--- config.mk ---
export PLATFORM = asap7
export DESIGN_NAME = dbus_arbiter
export DESIGN_NICKNAME = d
export VERILOG_FILES = /design/src/rtl/dbus_arbiter.sv
export SDC_FILE = /design/constraint.sdc
export NUM_CORES = 1
export LEC_CHECK = 0
export ABC_AREA = 0
export BUFFER_PORTS_ARGS = -buffer_cell BUFx2_ASAP7_75t_R
export CORE_MARGIN = 2
export CORE_UTILIZATION = 32
export CORNER = TC
export CTS_CLUSTER_DIAMETER = 50
export DETAILED_ROUTE_END_ITERATION = 8
export GPL_ROUTABILITY_DRIVEN = 0
export PLACE_DENSITY = 0.95
export RECOVER_POWER = 50
export SYNTH_ARGS = -nofsm -noshare
export SYNTH_HDL_FRONTEND = slang
export SYNTH_SLANG_ARGS = --single-unit
--- constraint.sdc ---
# times in ps, capacitances in fF
create_clock -name clk_i -period 570 [get_ports clk_i]
set_input_delay 28.5 -clock clk_i [delete_from_list [all_inputs] [get_ports clk_i]]
set_output_delay 28.5 -clock clk_i [all_outputs]
set_load 5 [all_outputs]
--- src/rtl/dbus_arbiter.sv ---
// Two-manager, one-subordinate data-bus arbiter: round-robin grant, single-beat transfers, fixed-latency read return.
// Optional stall counters are compiled in when DBUS_ARB_PERF_EN is defined.
module dbus_arbiter #(
  parameter int ADDR_WIDTH = 32,
  parameter int DATA_WIDTH = 32,
  parameter int RD_LAT     = 1,
  localparam int STRB_WIDTH = DATA_WIDTH / 8
) (
  input  logic                  clk_i,
  input  logic                  rst_ni,
  input  logic                  m0_req_i,
  input  logic                  m0_we_i,
  input  logic [ADDR_WIDTH-1:0] m0_addr_i,
  input  logic [DATA_WIDTH-1:0] m0_wdata_i,
  input  logic [STRB_WIDTH-1:0] m0_wstrb_i,
  output logic                  m0_gnt_o,
  output logic                  m0_rvalid_o,
  output logic [DATA_WIDTH-1:0] m0_rdata_o,
  input  logic                  m1_req_i,
  input  logic                  m1_we_i,
  input  logic [ADDR_WIDTH-1:0] m1_addr_i,
  input  logic [DATA_WIDTH-1:0] m1_wdata_i,
  input  logic [STRB_WIDTH-1:0] m1_wstrb_i,
  output logic                  m1_gnt_o,
  output logic                  m1_rvalid_o,
  output logic [DATA_WIDTH-1:0] m1_rdata_o,
  output logic [ADDR_WIDTH-1:0] s_awaddr_o,
  output logic                  s_wvalid_o,
  output logic [DATA_WIDTH-1:0] s_wdata_o,
  output logic [STRB_WIDTH-1:0] s_wstrb_o,
  output logic                  s_arvalid_o,
  output logic [ADDR_WIDTH-1:0] s_araddr_o,
  input  logic [DATA_WIDTH-1:0] s_rdata_i,
  output logic [ADDR_WIDTH-1:0] s_addr_o
`ifdef DBUS_ARB_PERF_EN
  ,
  output logic [31:0]           m0_stall_cnt_o,
  output logic [31:0]           m1_stall_cnt_o
`endif
);

  logic                  last_gnt;
  logic                  winner;
  logic                  grant;
  logic                  win_we;
  logic [ADDR_WIDTH-1:0] win_addr;
  logic [DATA_WIDTH-1:0] win_wdata;
  logic [STRB_WIDTH-1:0] win_wstrb;
  logic [RD_LAT-1:0]     rd_vld;
  logic [RD_LAT-1:0]     rd_id;

  // On conflict the manager not granted most recently wins.
  always_comb begin
    grant = m0_req_i | m1_req_i;
    if (m0_req_i && m1_req_i) winner = ~last_gnt;
    else                      winner = m1_req_i;
  end

  assign m0_gnt_o = m0_req_i & ~winner;
  assign m1_gnt_o = m1_req_i &  winner;

  always_comb begin
    win_we    = winner ? m1_we_i    : m0_we_i;
    win_addr  = winner ? m1_addr_i  : m0_addr_i;
    win_wdata = winner ? m1_wdata_i : m0_wdata_i;
    win_wstrb = winner ? m1_wstrb_i : m0_wstrb_i;
    s_wvalid_o  = grant &  win_we;
    s_arvalid_o = grant & ~win_we;
    s_addr_o    = grant ? win_addr  : '0;
    s_awaddr_o  = grant ? win_addr  : '0;
    s_araddr_o  = grant ? win_addr  : '0;
    s_wdata_o   = grant ? win_wdata : '0;
    s_wstrb_o   = (grant && win_we) ? win_wstrb : '0;
  end

  always_ff @(posedge clk_i or negedge rst_ni) begin
    if (!rst_ni)    last_gnt <= 1'b1;
    else if (grant) last_gnt <= winner;
  end

  // Read-return tag pipeline; the last stage lines up with s_rdata_i.
  always_ff @(posedge clk_i or negedge rst_ni) begin
    if (!rst_ni) begin
      rd_vld <= '0;
      rd_id  <= '0;
    end else begin
      rd_vld[0] <= s_arvalid_o;
      rd_id[0]  <= winner;
      for (int unsigned i = 1; i < RD_LAT; i++) begin
        rd_vld[i] <= rd_vld[i-1];
        rd_id[i]  <= rd_id[i-1];
      end
    end
  end

  assign m0_rvalid_o = rd_vld[RD_LAT-1] & ~rd_id[RD_LAT-1];
  assign m1_rvalid_o = rd_vld[RD_LAT-1] &  rd_id[RD_LAT-1];
  assign m0_rdata_o  = m0_rvalid_o ? s_rdata_i : '0;
  assign m1_rdata_o  = m1_rvalid_o ? s_rdata_i : '0;

`ifdef DBUS_ARB_PERF_EN
  // Saturating counts of cycles spent requesting without a grant.
  always_ff @(posedge clk_i or negedge rst_ni) begin
    if (!rst_ni) begin
      m0_stall_cnt_o <= '0;
      m1_stall_cnt_o <= '0;
    end else begin
      if (m0_req_i && !m0_gnt_o && (m0_stall_cnt_o != '1))
        m0_stall_cnt_o <= m0_stall_cnt_o + 32'd1;
      if (m1_req_i && !m1_gnt_o && (m1_stall_cnt_o != '1))
        m1_stall_cnt_o <= m1_stall_cnt_o + 32'd1;
    end
  end
`endif

endmodule

==> qor.yml, run 1 <==
outcome: "finished clean"
use_m3: 0.195
skew_ps: 1.04
cp_max_fo: 72
use_m4: 0.140
vias_per_cell: 6.43
worstMarginPinSlew_ps: 275
p_leak_nw: 48.9
slew_headroom: 0.142
hold_viol: 0
maxSlewViolCount: 0
timing.fmax_mhz: 2440
track_usage: 0.121
maxCapViolations: 0
insertedDiodeCount: 0
dieArea_um2: 176
crit_arrival_ps: 381
p_per_area_nw_per_um2: 3730
grt_remaining_overflow: 0
path_class: "reg2out"
min_period_ps: 409
cts_made_buffers: 3
cp_top_family: "compound AO/OA/AOI/OAI gates"
synth.most_common_cell: "AND3x1"
wl_mm: 1.89
drt_pass1_iterations: 4
synth_warnings: 1
synth_area_um2: 27.5
async_reset_ff_frac: 1.00
synth_ff_type: "DFFASRHQNx1"
synth_top_cell_area_share: 0.305
r2r-end: "rd_vld"
die_w_um: 13.3
place_hpwl_mm: 1.72
cts_resized: 0
cp_cell_sequence: "OAI21x1 -> INVx2 -> AO22x1 -> OA21x2 -> BUFx2"
min_period_over_period: 0.718
reg2reg_depth: 3
syn_area_per_cell_um2: 0.0868
drt-initial-drc-count: 94
endpoint_kind: "output pin"
drc: 0
coreArea_um2: 81.8
netlist_top_cells_count: "96 x AND3x1, 90 x BUFx2, 48 x AO21x1, 42 x AND2x2, 16 x AO21x2"
yosysUniqueCellTypes: 16
cts_tree: "done"
crit_required_ps: 542
postRouteAntennaNets: 0
initial_core_util: 0.336
dpl_cell_area_um2: 50.0
cts_root_buf: "BUFx2"
ctsLongestPathBuffers: 2
startpoint_type: "flop"
cts_max_level: 1
ir_drop_mv: 1.16
hp-class: "in2async"
grt.busiest_layer: "M3"
drive_gt1_frac: 0.736
cp_num_buf_inv: 2
num_rows: 33
wl_per_cell_um: 2.81
synth_area_leader_cell: "AND3x1"
path_clk_slew_ps: 10
rsz0062_at_grt: "false"
nets: 782
grt_pass1_vias: 4226
r2r_start: "last_gnt"
synth_cells: 317
clock_latency_ps: 34
crit_path_top_delay_cell: "INVx2"
numPortBuffers: 375
fin_area_um2: 50.4
num_vias: 4328
synth_area_leaders: "AND3x1 31%, BUFx2 24%, AO21x1 15%"
cpPeakStageDelay_ps: 86
cts.sinks: 3
grt_pass1_wl_mm: 2.68
setup-tns-final_ps: 0
ys_ff_latch: 3
grtUsagem2: 0.191
die_h_um: 13.3
io_pins: 376
grt_max_degree: 73
r2r_setup_slack_ps: 311
ys_seq_area_frac: 0.0413
areaGrowthSynthToFinish_pct: 83.3
setup_violations: 0
-- where the power goes --
group | internal (W) | switching (W)
Sequential | 0.00000580 | 0.000000611
Combinational | 0.0000663 | 0.000105
Clock | 0.00000699 | 0.00000341
Total | 0.0000791 | 0.000109
-- repair_timing --
| action | in CTS | in global routing |
|---|---|---|
| hold buffers | 1 | 1 |
| hold endpoints to repair | 3 | 2 |
| setup buffers | 0 | 0 |
-- logic make-up (layout without fill, tap and decap cells) --
family	count (synthesis)	count (layout)	synth area share
other	1	3	0.00159
DFF	3	3	0.0413
and+or+nand+nor	140	140	0.445
buffers and inverters	101	389	0.267
AOI/OAI and AO/OA	72	72	0.245
-- how the worst max path moves through the flow --
stage	from	endpoint	cells after the start
CTS	last_gnt	s_wstrb_o[2]	5
global placement	last_gnt	s_wstrb_o[0]	5
finish	last_gnt	s_wstrb_o[0]	5
floorplan	last_gnt	s_araddr_o[10]	5
global route	last_gnt	s_wstrb_o[2]	5
detailed placement	last_gnt	s_wstrb_o[2]	5
-- placed cells by master, fill, tap and decap left out, drive strengths merged --
master | Yosys | routed
AND2 | 42 | 42
AND3 | 96 | 96
AO21 | 64 | 64
AO22 | 2 | 2
BUF | 96 | 384
DFFASRHQN | 3 | 3
INV | 5 | 5
NAND2 | 1 | 1
NOR2 | 1 | 1
OA21 | 4 | 4
OAI21 | 2 | 2
TIEHI | 1 | 3
-- metal layers --
| layer | wire [µm] | share of wire |
|---|---|---|
| M2 | 489 | 0.26 |
| M3 | 680 | 0.36 |
| M4 | 472 | 0.25 |
| M5 | 246 | 0.13 |
| M6 | 0 | 0 |
| M7 | 0 | 0 |
-- final cells by class --
class                   count  area, µm²
flip-flops and latches      3       1.14
clock buffers               4      0.292
tie cells                   3      0.131
repair buffers            380       27.7
multi-input cells         212       19.0
inverters                   5      0.233
fillers                   459       31.4
well taps                  66       1.92
-- worst reg2reg max path, stage delays in order (launching register included) --
cell	delay, ps
DFFASRHQNx1	69
OAI21x1	19
INVx2	86
AO22x1	65
-- registers in the layout (all words and copies together), names as in the netlist --
name / cells
rd_id: 1
rd_vld: 1
last_gnt: 1
-- per-stage QoR --
step / std cells / hold slack, ps / util / total power (W) / worst slack, ps
2_1_floorplan: 319 / 1.83 / - / 0.000129 / 298
3_5_place_dp: 667 / 23.1 / 0.611 / 0.000178 / 225
6_report: 673 / 17.9 / 0.616 / 0.000188 / 161
3_3_place_gp: 667 / 22.9 / 0.611 / 0.000177 / 230
5_1_grt: 673 / 16.1 / 0.616 / 0.000195 / 151
4_1_cts: 672 / 0.869 / 0.616 / 0.000189 / 187
No activity file was read; power rests on OpenSTA's default activity.
==> inputs of run 2 (changes only) <==
--- a/config.mk
+++ b/config.mk
@@ -8,12 +8,12 @@
 export ABC_AREA = 0
 export BUFFER_PORTS_ARGS = -buffer_cell BUFx2_ASAP7_75t_R
 export CORE_MARGIN = 2
-export CORE_UTILIZATION = 32
+export CORE_UTILIZATION = 27
 export CORNER = TC
 export CTS_CLUSTER_DIAMETER = 50
 export DETAILED_ROUTE_END_ITERATION = 8
 export GPL_ROUTABILITY_DRIVEN = 0
-export PLACE_DENSITY = 0.95
+export PLACE_DENSITY = 0.87
 export RECOVER_POWER = 50
 export SYNTH_ARGS = -nofsm -noshare
 export SYNTH_HDL_FRONTEND = slang
==> constraint.sdc (replaced) <==
# times in ps, capacitances in fF
create_clock -name clk_i -period 347 [get_ports clk_i]
set_input_delay 17.35 -clock clk_i [delete_from_list [all_inputs] [get_ports clk_i]]
set_output_delay 17.35 -clock clk_i [all_outputs]
set_load 5 [all_outputs]
==> run 2 against run 1 <==
Compared with the run above:
- worst setup slack worse by 140 ps
- sequential power increased by 67%
- largest cell class unchanged
- die area increased by 13%
- clock power rose by 62%
- critical endpoint is now s_awaddr_o[5]
- largest power group unchanged
- critical path type unchanged
==> qor.yml, run 2 (synthesis gave the netlist of run 1 again) <==
startpoint_type: "flop"
p_per_area_nw_per_um2: 6070
min_period_ps: 322
grt_pass1_vias: 4176
dieArea_um2: 199
vias_per_cell: 6.28
die_h_um: 14.1
crit_arrival_ps: 305
ctsLongestPathBuffers: 2
coreArea_um2: 97.1
min_period_over_period: 0.929
maxCapViolations: 0
placed_cells: 676
rsz0062_at_grt: "false"
io_pins: 376
grt_remaining_overflow: 0
drt-initial-drc-count: 80
cp_max_fo: 68
timing.fmax_mhz: 3100
path_class: "reg2out"
final_common_cell: "BUFx2"
setup-tns-final_ps: 0
drive_gt1_frac: 0.738
ir_drop_mv: 3.04
top_regs: "last_gnt: 1 flops, rd_id: 1 flops, rd_vld: 1 flops"
outcome: "finished clean"
cts_made_buffers: 3
crit_required_ps: 330
die_w_um: 14.1
cts_resized: 0
maxSlewViolCount: 0
place_hpwl_mm: 1.68
worstMarginPinSlew_ps: 193
cts_max_level: 1
postRouteAntennaNets: 0
cts_tree: "done"
layout_setup_ws_ps: 24.8
dp_slack_ps: 78.3
wl_mm: 1.83
hold_viol: 0
path_clk_slew_ps: 10
cts_root_buf: "BUFx2"
insertedDiodeCount: 0
clock_latency_ps: 34
nets: 785
grt_max_degree: 69
hp-class: "in2async"
instances_no_fill: 682
cts.sinks: 3
initial_core_util: 0.283
fillers: 523
wl_per_cell_um: 2.68
p_leak_nw: 49.7
drc: 0
power.total_w: 0.000310
skew_ps: 1.67
endpoint_kind: "output pin"
final_cell_mix: "382 x BUFx2, 96 x AND3x1, 48 x AO21x1"
drt_pass1_iterations: 4
setup_violations: 0
num_rows: 36
slew_headroom: 0.396
track_usage: 0.102
grt_pass1_wl_mm: 2.53
num_vias: 4282
areaGrowthSynthToFinish_pct: 85.7
numPortBuffers: 375
[run 2: cell types whose count changed in the layout (fill, tap and decap cells not counted), sizes merged]
| cell | delta |
|---|---|
| BUF | +3 |
[run 2: routing by layer]
metal	up-vias	track usage	wire length (µm)
M1	1601	-	-
M2	1935	0.151	455
M3	532	0.170	658
M4	212	0.125	463
M5	2	0.0719	251
M6	0	0	0
M7	-	0	0
[run 2: report_power, final]
group	total [W]	internal (W)	switching, W
Combinational	0.000283	0.000110	0.000173
Sequential	0.0000107	0.00000953	0.00000115
Clock	0.0000168	0.0000115	0.00000533
Total	0.000310	0.000131	0.000179
[run 2: cell type report]
type                            instances  area, µm²  share of cell area
Sequential cell                         3       1.14              0.0223
Timing Repair Buffer                  383       28.2               0.552
Clock buffer                            4      0.292             0.00571
Tie cell                                3      0.131             0.00257
Tap cell                               72       2.10              0.0411
Multi-Input combinational cell        212       19.0               0.371
Inverter                                5      0.233             0.00456
[run 2: what timing repair did]
action	4_1_cts	5_1_grt
hold endpoints to repair	3	0
setup buffers	0	0
hold buffers	2	0
[run 2: path summary, 6_finish.rpt]
path / from / cells past startpoint / to / slack [ps]
setup reg to reg: last_gnt / 3 / rd_vld / 153
min in group clk_i: m1_req_i / 3 / last_gnt / 8
setup / recovery: last_gnt / 5 / s_awaddr_o[5] / 25
hold / removal: rst_ni / 3 / rd_id / 6
max in group asynchronous: rst_ni / 3 / last_gnt / 318
hold reg to reg: last_gnt / 1 / last_gnt / 65
[run 2: critical path, cell delays in order (launching register included)]
cell,delay (ps)
DFFASRHQNx1,71
OAI21x1,29
BUFx6f,37
AND3x1,38
AO21x1,25
BUFx2,33
[run 2: metrics by stage]
stage	hold WS (ps)	instance area, µm²	util
floorplan	-9.32	27.6	-
global placement	11.6	50.7	0.522
detailed placement	12.0	50.7	0.522
CTS	5.35	51.1	0.526
global route	5.45	51.1	0.526
finish	5.90	51.1	0.526
==> inputs of run 3 (changes only) <==
--- a/config.mk
+++ b/config.mk
@@ -15,6 +15,7 @@
 export GPL_ROUTABILITY_DRIVEN = 0
 export PLACE_DENSITY = 0.87
 export RECOVER_POWER = 50
+export SKIP_LAST_GASP = 1
 export SYNTH_ARGS = -nofsm -noshare
 export SYNTH_HDL_FRONTEND = slang
 export SYNTH_SLANG_ARGS = --single-unit
==> constraint.sdc (replaced) <==
# times in ps, capacitances in fF
create_clock -name clk_i -period 270 [get_ports clk_i]
set_input_delay 13.5 -clock clk_i [delete_from_list [all_inputs] [get_ports clk_i]]
set_output_delay 13.5 -clock clk_i [all_outputs]
set_load 5 [all_outputs]
==> run 3 against run 2 <==
Compared with the run above:
- the run now ends with setup timing unresolved
- utilization grew 1.1 points
- flip-flop and latch count is the same
- global-route usage grew 0.16 points
- first-iteration DRC count grew 31%
- cell area grew 2.1%
- cell count grew 0.88%
- worst hold slack lost 5.3 ps
- non-clock buffer count grew 6
- critical endpoint is now s_addr_o[14]
- largest cell class unchanged
==> qor.yml, run 3 (synthesis gave the netlist of run 1 again) <==
cp_num_buf_inv: 2
cp_cell_sequence: "OAI21x1 -> BUFx12 -> AND3x1 -> AO21x1 -> BUFx2"
coreArea_um2: 97.1
cp_top_family: "buffers and inverters"
timing.fmax_mhz: 3640
drc: 0
instances_no_fill: 688
worstMarginPinSlew_ps: 121
drt-initial-drc-count: 105
swShare: 0.569
hp-class: "in2async"
final_common_cell: "BUFx2"
num_rows: 36
num_vias: 4365
wl_m2_um: 477
wl_mm: 1.86
cpPeakStageDelay_ps: 62
wl_m3_um: 672
layout_setup_ws_ps: -4.50
skew_ps: 1.77
holdWs_ps: 0.606
p_per_area_nw_per_um2: 7840
clock_latency_ps: 35
path_class: "reg2out"
die_w_um: 14.1
power_frac_seq: 0.032
ctsLongestPathBuffers: 2
min_period_over_period: 1.02
ir_drop_mv: 3.87
rsz0062_at_grt: "true"
cts_tree: "done"
cp_max_fo: 34
final_cell_mix: "355 x BUFx2, 96 x AND3x1, 47 x AO21x1"
intPower_w: 0.000177
vias_per_cell: 6.34
crit_required_ps: 257
setup_violations: 30
io_pins: 376
top_layer: "M5"
placed_cells: 679
fillers: 504
insertedDiodeCount: 0
combPwrFrac: 0.914
grt_max_degree: 65
numPortBuffers: 375
p_sw_w: 0.000233
place_hpwl_mm: 1.67
power.share.clock: 0.054
grt_pass1_vias: 4232
power.total_w: 0.000409
cts_max_level: 1
crit_arrival_ps: 261
areaGrowthSynthToFinish_pct: 89.7
slew_headroom: 0.623
grt_pass1_wl_mm: 2.57
hold_viol: 0
violations: "setup timing"
wl_per_cell_um: 2.70
maxSlewViolCount: 0
wl_m4_um: 462
grt_remaining_overflow: 0
top_regs: "last_gnt: 1 flops, rd_id: 1 flops, rd_vld: 1 flops"
drt_pass1_iterations: 4
cts_root_buf: "BUFx2"
endpoint_kind: "output pin"
cts.sinks: 3
drive_gt1_frac: 0.744
outcome: "finished with violations"
dieArea_um2: 199
nets: 791
crit_path_top_delay_cell: "DFFASRHQNx1"
p_leak_nw: 51.8
path_clk_slew_ps: 11
startpoint_type: "flop"
min_period_ps: 275
die_h_um: 14.1
track_usage: 0.104
initial_core_util: 0.283
postRouteAntennaNets: 0
cts_made_buffers: 3
maxCapViolations: 0
-- run 3: changes by cell type in the layout (fill, tap and decap cells not counted), sizes merged --
cell / delta
BUF: +6
-- run 3: what timing repair did --
item / in CTS / in global routing
gates cloned: 1 / 0
hold buffers: 3 / 0
pin swaps: 1 / 0
setup buffers: 1 / 0
setup endpoints to repair: 96 / 130
resized for setup: 13 / 27
hold endpoints to repair: 4 / 0
-- run 3: path summary, 6_finish.rpt --
| check | endpoint | cells past startpoint | slack, ps | startpoint |
|---|---|---|---|---|
| setup / recovery | s_addr_o[14] | 5 | -5 | last_gnt |
| hold / removal | rd_id | 3 | 0.6 | rst_ni |
| setup reg to reg | rd_vld | 4 | 92 | last_gnt |
| hold reg to reg | last_gnt | 2 | 76 | last_gnt |
| max in group asynchronous | last_gnt | 3 | 246 | rst_ni |
| min in group clk_i | last_gnt | 3 | 4 | m1_req_i |
-- run 3: power groups by stage --
stage | registers (W) | clock network [W] | logic [W]
after floorplan | 0.0000136 | 0 | 0.000258
after detailed placement | 0.0000135 | 0 | 0.000367
after global placement | 0.0000134 | 0 | 0.000364
final | 0.0000133 | 0.0000221 | 0.000374
after CTS | 0.0000133 | 0.0000222 | 0.000372
after global routing | 0.0000134 | 0.0000231 | 0.000387
-- run 3: routing by layer --
metal	track usage	up-vias
M1	-	1613
M2	0.162	1991
M3	0.170	559
M4	0.123	202
M5	0.0705	0
M6	0	0
M7	0	-
-- run 3: final cells by class --
type | count | area, µm² | area share
clock buffer | 4 | 0.292 | 0.00559
inverter | 5 | 0.233 | 0.00447
multi-input combinational | 212 | 19.0 | 0.364
sequential | 3 | 1.14 | 0.0218
tap | 72 | 2.10 | 0.0402
tie | 3 | 0.131 | 0.00251
timing repair buffer | 389 | 29.3 | 0.561
-- run 3: per-stage QoR --
| stage | setup TNS, ps | setup WS (ps) | util | instance area (µm²) |
|---|---|---|---|---|
| 3_3_place_gp | 0 | 27.9 | 0.524 | 50.9 |
| 3_5_place_dp | 0 | 27.5 | 0.524 | 50.9 |
| 2_1_floorplan | 0 | 12.7 | - | 27.6 |
| 5_1_grt | -728 | -10.6 | 0.538 | 52.2 |
| 4_1_cts | -4.14 | -1.04 | 0.534 | 51.8 |
| 6_report | -62.3 | -4.50 | 0.538 | 52.2 |
-- run 3: worst reg2reg max path, stage delays in order (launching register included) --
cell         delay [ps]
DFFASRHQNx1          62
BUFx3                26
NAND2x1              17
AND2x2               26
AO22x1               25
